[config.mk]
export PLATFORM = asap7
export DESIGN_NAME = spi_cmd_sequencer
export DESIGN_NICKNAME = d
export VERILOG_FILES = /design/src/rtl/spi_cmd_sequencer.sv
export SDC_FILE = /design/constraint.sdc
export NUM_CORES = 1
export LEC_CHECK = 0
export BUFFER_PORTS_ARGS = -buffer_cell BUFx2_ASAP7_75t_R
export CAP_MARGIN = 20
export CORE_UTILIZATION = 54
export CORNER = WC
export CTS_CLUSTER_SIZE = 30
export DETAILED_ROUTE_END_ITERATION = 6
export GPL_ROUTABILITY_DRIVEN = 0
export PLACE_DENSITY = 0.89
export SYNTH_ARGS = -nofsm -noshare
export SYNTH_HDL_FRONTEND = slang
export SYNTH_SLANG_ARGS = --single-unit
[constraint.sdc]
# times in ps, capacitances in fF
create_clock -name iclk -period 490 [get_ports iclk]
set_input_delay 49 -clock iclk [delete_from_list [all_inputs] [get_ports iclk]]
set_output_delay 49 -clock iclk [all_outputs]
set_load 3 [all_outputs]
[src/rtl/spi_cmd_sequencer.sv]
// spi_cmd_sequencer: synchronises the SPI instruction-register strobe, captures
// and decodes each new instruction, and sequences arm / trigger / readout /
// core-reset controls toward the analog front end. Status is returned as reg4.
// Optional readout watchdog: define SPI_CMD_TIMEOUT_EN to build it.
module spi_cmd_sequencer #(
  parameter int SYNC_STAGES      = 2,
  parameter int RST_PULSE_CYCLES = 16,
  parameter int TIMEOUT_CYCLES   = 4096
) (
  input  logic       iclk,
  input  logic       rst,
  input  logic [7:0] instruction,
  input  logic [7:0] trigger_channel_mask,
  input  logic [7:0] mode,
  input  logic       instr_wr,
  input  logic       ro_done,
  output logic       arm,
  output logic [7:0] trig_out,
  output logic       ro_start,
  output logic       core_rst,
  output logic [7:0] status
);

  typedef enum logic [1:0] {
    S_IDLE      = 2'd0,
    S_ARMED     = 2'd1,
    S_READOUT   = 2'd2,
    S_RST_PULSE = 2'd3
  } state_t;

  localparam logic [7:0] OP_START      = 8'h01;
  localparam logic [7:0] OP_STOP       = 8'h02;
  localparam logic [7:0] OP_SW_RESET   = 8'h03;
  localparam logic [7:0] OP_FORCE_TRIG = 8'h04;
  localparam logic [7:0] OP_READOUT    = 8'h05;
  localparam logic [7:0] OP_CLEAR      = 8'h06;

  localparam int             RCW      = (RST_PULSE_CYCLES > 1) ? $clog2(RST_PULSE_CYCLES) : 1;
  localparam logic [RCW-1:0] RST_LOAD = RCW'(RST_PULSE_CYCLES - 1);

  logic [SYNC_STAGES-1:0] sync_reg;
  logic                   sync_out;
  logic                   sync_prev_reg;
  logic                   sync_fall;

  logic       cmd_valid_reg;
  logic [7:0] cmd_reg;
  logic [7:0] mask_reg;
  logic       rearm_reg;

  state_t         state_reg;
  state_t         state_next;
  logic [RCW-1:0] rst_cnt_reg;
  logic           arm_reg;
  logic           core_rst_reg;
  logic           ro_start_reg;
  logic [7:0]     trig_out_reg;
  logic           illegal_reg;
  logic           drop_reg;
  logic           timeout_flag;

  logic cmd_legal;
  logic cmd_accept;
  logic cmd_go;
  logic do_stop_like;
  logic do_readout;
  logic do_force;
  logic do_clear;
  logic do_swreset;
  logic wd_expire;

  // mode[7:1] carry nothing for this block; TIMEOUT_CYCLES only matters with the watchdog
  logic unused_cfg;
  assign unused_cfg = &{1'b0, mode[7:1], (TIMEOUT_CYCLES > 0)};

  assign sync_out  = sync_reg[SYNC_STAGES-1];
  assign sync_fall = sync_prev_reg & ~sync_out;

  // Shift the asynchronous latch-enable through the synchroniser chain
  always_ff @(posedge iclk or posedge rst) begin
    if (rst) begin
      sync_reg      <= '0;
      sync_prev_reg <= 1'b0;
    end else begin
      sync_reg      <= {sync_reg[SYNC_STAGES-2:0], instr_wr};
      sync_prev_reg <= sync_out;
    end
  end

  // Latch closing (falling strobe) means the register contents are stable: capture them
  always_ff @(posedge iclk or posedge rst) begin
    if (rst) begin
      cmd_valid_reg <= 1'b0;
      cmd_reg       <= '0;
      mask_reg      <= '0;
      rearm_reg     <= 1'b0;
    end else begin
      cmd_valid_reg <= sync_fall;
      if (sync_fall) begin
        cmd_reg   <= instruction;
        mask_reg  <= trigger_channel_mask;
        rearm_reg <= mode[0];
      end
    end
  end

  // Classify the captured command against the current state
  always_comb begin
    cmd_legal  = 1'b1;
    cmd_accept = 1'b0;
    case (cmd_reg)
      OP_START:      cmd_accept = (state_reg == S_IDLE) || (state_reg == S_ARMED);
      OP_STOP:       cmd_accept = (state_reg != S_RST_PULSE);
      OP_SW_RESET:   cmd_accept = 1'b1;
      OP_FORCE_TRIG: cmd_accept = (state_reg == S_ARMED);
      OP_READOUT:    cmd_accept = (state_reg == S_IDLE) || (state_reg == S_ARMED);
      OP_CLEAR:      cmd_accept = 1'b1;
      default:       cmd_legal  = 1'b0;
    endcase
  end

  assign cmd_go       = cmd_valid_reg & cmd_legal & cmd_accept;
  assign do_readout   = cmd_go && (cmd_reg == OP_READOUT);
  assign do_force     = cmd_go && (cmd_reg == OP_FORCE_TRIG);
  assign do_clear     = cmd_go && (cmd_reg == OP_CLEAR);
  assign do_swreset   = cmd_go && (cmd_reg == OP_SW_RESET);
  assign do_stop_like = do_swreset || (cmd_go && (cmd_reg == OP_STOP));

`ifdef SPI_CMD_TIMEOUT_EN
  localparam int             TCW     = (TIMEOUT_CYCLES > 1) ? $clog2(TIMEOUT_CYCLES) : 1;
  localparam logic [TCW-1:0] WD_LAST = TCW'(TIMEOUT_CYCLES - 1);

  logic [TCW-1:0] wd_cnt_reg;
  logic           timeout_reg;

  // ro_done on the last watchdog cycle completes the readout normally
  assign wd_expire    = (state_reg == S_READOUT) && (wd_cnt_reg == WD_LAST) && !ro_done;
  assign timeout_flag = timeout_reg;

  // Watchdog counts cycles spent in READOUT and raises the sticky timeout flag
  always_ff @(posedge iclk or posedge rst) begin
    if (rst) begin
      wd_cnt_reg  <= '0;
      timeout_reg <= 1'b0;
    end else begin
      if ((state_reg == S_READOUT) && (state_next == S_READOUT)) begin
        wd_cnt_reg <= wd_cnt_reg + 1'b1;
      end else begin
        wd_cnt_reg <= '0;
      end
      if (wd_expire && !do_stop_like) begin
        timeout_reg <= 1'b1;
      end else if (do_clear) begin
        timeout_reg <= 1'b0;
      end
    end
  end
`else
  assign wd_expire    = 1'b0;
  assign timeout_flag = 1'b0;
`endif

  // Next state: autonomous exits first, an accepted command overrides them
  always_comb begin
    state_next = state_reg;
    case (state_reg)
      S_READOUT: begin
        if (ro_done) begin
          state_next = rearm_reg ? S_ARMED : S_IDLE;
        end else if (wd_expire) begin
          state_next = S_IDLE;
        end
      end
      S_RST_PULSE: begin
        if (rst_cnt_reg == '0) begin
          state_next = S_IDLE;
        end
      end
      default: ;
    endcase
    if (cmd_go) begin
      case (cmd_reg)
        OP_START:    state_next = S_ARMED;
        OP_STOP:     state_next = S_IDLE;
        OP_SW_RESET: state_next = S_RST_PULSE;
        OP_READOUT:  state_next = S_READOUT;
        default: ;
      endcase
    end
  end

  // State register, pulse counter, sticky flags and registered outputs
  always_ff @(posedge iclk or posedge rst) begin
    if (rst) begin
      state_reg    <= S_IDLE;
      rst_cnt_reg  <= '0;
      arm_reg      <= 1'b0;
      core_rst_reg <= 1'b0;
      ro_start_reg <= 1'b0;
      trig_out_reg <= '0;
      illegal_reg  <= 1'b0;
      drop_reg     <= 1'b0;
    end else begin
      state_reg    <= state_next;
      arm_reg      <= (state_next == S_ARMED);
      core_rst_reg <= (state_next == S_RST_PULSE);
      ro_start_reg <= do_readout;
      trig_out_reg <= do_force ? mask_reg : 8'h00;
      if (do_swreset) begin
        rst_cnt_reg <= RST_LOAD;
      end else if ((state_reg == S_RST_PULSE) && (rst_cnt_reg != '0)) begin
        rst_cnt_reg <= rst_cnt_reg - 1'b1;
      end
      if (cmd_valid_reg && !cmd_legal) begin
        illegal_reg <= 1'b1;
      end else if (do_clear) begin
        illegal_reg <= 1'b0;
      end
      if (cmd_valid_reg && cmd_legal && !cmd_accept) begin
        drop_reg <= 1'b1;
      end else if (do_clear) begin
        drop_reg <= 1'b0;
      end
    end
  end

  assign arm      = arm_reg;
  assign core_rst = core_rst_reg;
  assign ro_start = ro_start_reg;
  assign trig_out = trig_out_reg;
  assign status   = {2'b00, timeout_flag, drop_reg, illegal_reg, arm_reg, state_reg};

endmodule
Word level (Yosys, flattened, before mapping)
Cells that the tools add are included.

$add $sub $neg: 1. Eq/ne operators: 12. Mux-type cells: 14. Bitwise logic cells: 4. Reduce and logical (&&, ||, !) cells: 20.

Operators with widths (number): 8-bit by 3-bit == test with 1-bit output, second input constant (3); 8-bit by 2-bit == test with 1-bit output, second input constant (2); 8-bit by 1-bit == test with 1-bit output, second input constant (1); 1-bit logical AND (8); 4-bit 2-to-1 mux (2); 8-bit 2-to-1 mux (1); 2-bit case mux with 4 select lines (1); 2-bit == test, second input constant (3); 2-bit 2-to-1 mux (3); 2-bit nonzero test (3); 6-bit OR reduction (1); 1-bit 2-to-1 mux (5); 2-bit by 1-bit == test with 1-bit output, second input constant (2); 4-bit zero test (1); 1-bit case mux with 4 select lines (1); 2-bit case mux with 2 select lines (1); 4-bit nonzero test (1); 2-bit OR reduction (2); 4-bit by 1-bit subtractor with 4-bit output, second input constant (1); 1-bit AND (3); 1-bit zero test (2); 2-bit zero test (1); 2-bit != test, second input constant (1); 1-bit logical OR (1); 1-bit inverter (1).

Register bits after elaboration: 40. Input bits: 28. Output and inout bits: 19.

Logic depth before layout (Yosys ltp)
Depth in word-level cells: 8. Mapped depth: 7. Mapped depth without buffers: 5.

Worst setup path before layout
No wires, ideal clock.

Kind: reg2reg. Start point: reg cmd_reg[6]. End point: reg trig_out_reg[0] (netlist: trig_out[0]). Library setup time: 36.5 ps. Arrival: 396.2 ps. Slack: 57.4 ps. Cell stages (with the launch flop): 7. Buffers on the path: 1. Path through: DFFASRHQNx1 -> AND5x2 -> AND4x2 -> INVx1 -> OR5x1 -> BUFx3 -> NOR2x1.

Longest elaborated chain between the ends: 7. Elaborated cells on any way between the ends: 15. Those cells by class: 6 x eq/ne; 3 x mux; 2 x bitwise; 4 x reduce/logical.

RTL lines: from (decl) (RTL line 47) `logic [7:0] cmd_reg;`; from (signal assigned) (RTL line 100) `cmd_reg <= instruction;`; 8-bit by 3-bit == test with 1-bit output, or another cell as far along (RTL line 111) `case (cmd_reg)`; 6-bit OR reduction (no line); 1-bit 2-to-1 mux (RTL line 111); 1-bit AND (2 in series) (RTL line 122) `assign cmd_go = cmd_valid_reg & cmd_legal & cmd_accept;`; 1-bit logical AND (*) (RTL line 124) `assign do_force = cmd_go && (cmd_reg == OP_FORCE_TRIG);`; 8-bit 2-to-1 mux (*) (RTL line 208) `trig_out_reg <= do_force ? mask_reg : 8'h00;`; to (signal assigned) (RTL line 208); to (decl) (RTL line 57) `logic [7:0] trig_out_reg;`.

Every way passes the cells marked *; elsewhere a longest branch is shown, timed or not. A chain may end at the register's enable or synchronous reset.

Worst setup path after layout
Start point: reg cmd_reg[2]. End point: reg trig_out_reg[2] (netlist: trig_out[2]).

Same word-level chain as after synthesis.

==> results by group <==
Timing
  • Fraction of the cycle the final worst path needs: 97.0%
  • Slew headroom: 16.5%
  • Slew Viols, Final: 0
  • Setup Viol. Count Final: 0
  • Total Neg Setup Slack: 0 ps
  • Final worst setup slack: 14.6 ps
  • RSZ-0062 raised after global routing: no
  • Max frequency: 2100 MHz
  • Clk_skew: 6.97 ps
  • Tmin final: 475 ps
  • Slew @ Worst Pin: 267 ps
  • Final hold violations: 0

Drt
  • DR iter-0 viols: 26
  • Wire length on M2: 148 µm
  • Via density: 5.73
  • # DRC: 0
  • Wire length on M4: 57 µm
  • DR WL M3: 238 µm
  • Routed length per instance: 1.46 µm
  • Post-Route WL: 459 µm
  • Drt pass-1 iters: 2
  • Max layer used: M5
  • ANT nets after route: 0
  • Vias: 1,806

Clock tree
  • Post-CTS setup repair buffer count: 0
  • CTS tree: done
  • Clock Path Buffers: 2
  • H-Tree Depth: 2
  • Clk sinks: 40
  • CTS resizes: 0
  • Worst skew pair latency: 79 ps
  • Worst-path clk slew: 52 ps
  • Hold-fix buffers, CTS: 15
  • CTS Buf Count: 5
  • Root Driver: BUFx2

Yosys
  • Synth warn: 1
  • Synth Cell Area: 27.5 µm²
  • Synth Instances: 175
  • Count leader, synth: DFFASRHQNx1
  • Top-area cell type share of the netlist area: 55.1%
  • Area contributors post-synth: DFFASRHQNx1 55%, NAND2x1 6.7%, OA21x2 6.7%, INVx1 4.5%, NOR2x1 2.9%
  • #FFs+latches synth: 40
  • Synth area leader: DFFASRHQNx1
  • Post-synth top cells: 40 x DFFASRHQNx1, 28 x INVx1, 21 x NAND2x1
  • Count of cell types in the netlist: 33
  • Synth async-reset ratio: 100%
  • Seq/Total Area, Yosys: 55.1%
  • Ys flop type: DFFASRHQNx1
  • Syn avg cell area: 0.157 µm²

Setup path
  • CP Max Fanout: 10
  • Worst EP required: 536 ps
  • FF-to-FF End: trig_out[2]$_DFF_PP0_
  • Critical Path Source Type: register
  • Worst reg-to-reg path cell count: 5
  • CP Class: register to register
  • Critical path endpoint category: register
  • Reg-to-reg critical path startpoint: cmd_reg[2]$_DFFE_PP0P_
  • R2R Setup Slk: 15 ps
  • Setup crit start: cmd_reg[2]$_DFFE_PP0P_
  • Crit path arrival time: 521 ps

Run status
  • Status: complete, no violations

Run
  • Max Cap Viol: 0

Cells and area
  • Antenna cells: 0
  • Fraction of layout cells with a size suffix above 1: 37.6%
  • Nets: 291
  • Area Growth Syn to Fin: 24.1%
  • Post-Layout Cell Count: 315

Floorplanning
  • Row cnt: 26
  • Initial Utilization: 55.4%
  • Die area: 83.4 µm²
  • Ports: 47
  • Core footprint: 49.7 µm²
  • Die X-Extent: 9.14 µm
  • Die height: 9.14 µm

Placement
  • Setup Slack @ Placement: 22.8 ps
  • Count of input and output buffers: 36
  • Dpl hpwl: 328 µm
  • Dpl cells: 293

Hold path
  • Worst hold path type: input pin to register
  • Hold Path Origin: instr_wr
  • Hold path depth: 3
  • Hold EP: sync_reg[0]$_DFF_PP0_

Power
  • Sequential share of power: 51.4%
  • Switching Fraction: 31.2%
  • Leak: 322 nW
  • Maximum VDD drop: 0.00115 V
  • Comb power frac: 18.3%
  • Clock share of power: 30.3%
  • Total net switching power: 40.5 µW
  • Cell-internal power: 89.2 µW
  • Pwr/cell area: 3810 nW/µm²

Global route
  • First-pass GRT wire length: 753 µm
  • Total grt overflow: 0
  • Tot GR Track Use: 7.00%
  • Vias in the first global route: 1,736
  • Largest net degree at the start of global routing: 41
-- layer usage --
layer / track usage [%] / vias up
M4: 3.45 / 25
M5: 2.30 / 0
M6: 0 / 0
M3: 14.2 / 124
M1: - / 689
M7: 0 / -
M2: 14.2 / 968
-- per-stage QoR --
| stage | util [%] | hold WS, ps | power [mW] | instance area [µm²] |
|---|---|---|---|---|
| finish | 68.7 | 14.4 | 0.130 | 34.1 |
| floorplan | - | 30.1 | 0.0878 | 29.3 |
| global placement | 65.2 | 55.8 | 0.0898 | 32.4 |
| CTS | 68.7 | 13.8 | 0.130 | 34.1 |
| global route | 68.7 | 8.30 | 0.134 | 34.1 |
| detailed placement | 65.2 | 55.9 | 0.0905 | 32.4 |
-- power by group through the flow --
stage,sequential [mW],clock (mW),combinational [mW]
6_report,0.0669,0.0394,0.0238
2_1_floorplan,0.0668,0,0.0210
3_5_place_dp,0.0686,0,0.0219
3_3_place_gp,0.0685,0,0.0214
4_1_cts,0.0668,0.0392,0.0236
5_1_grt,0.0673,0.0416,0.0250
-- cell type report --
| type | count | area (µm²) |
|---|---|---|
| Inverter | 28 | 1.24 |
| Fill cell | 256 | 15.5 |
| Sequential cell | 40 | 15.2 |
| Clock buffer | 7 | 0.642 |
| Multi-Input combinational cell | 90 | 9.67 |
| Timing Repair Buffer | 55 | 4.01 |
| Tie cell | 43 | 1.88 |
| Tap cell | 52 | 1.52 |
-- worst max-delay path, stage by stage (launching register included) --
cell	delay, ps
DFFASRHQNx1	145
OA21x2	51
AO21x1	39
AO221x1	51
OR5x1	126
NOR2x1	28
-- worst max path at each step --
| stage | endpoint | cells past startpoint |
|---|---|---|
| floorplan | trig_out[0]$_DFF_PP0_ | 6 |
| global placement | trig_out[1]$_DFF_PP0_ | 5 |
| detailed placement | trig_out[2]$_DFF_PP0_ | 5 |
| CTS | trig_out[2]$_DFF_PP0_ | 5 |
| global route | trig_out[2]$_DFF_PP0_ | 5 |
| finish | trig_out[2]$_DFF_PP0_ | 5 |
-- cell families after synthesis --
group	Yosys count	share of synthesized area, %
xor gates and xnor gates	3	1.75
buffers and inverters	43	9.38
DFF	40	55.1
and+or+nand+nor	56	20.8
AOI/OAI and AO/OA	31	12.6
other	2	0.318
-- layout by cell type, fill, tap and decap left out, drive strengths merged, types with 3 or more instances in the layout --
cell type and count:
AND4 5, AND5 4, AO21 3, BUF 62, DFFASRHQN 40, INV 28
NAND2 21, NOR2 10, OA21 18, OA211 3, OR2 3, OR3 6
TIEHI 40, TIELO 3
(Power assumes the default switching activity.)
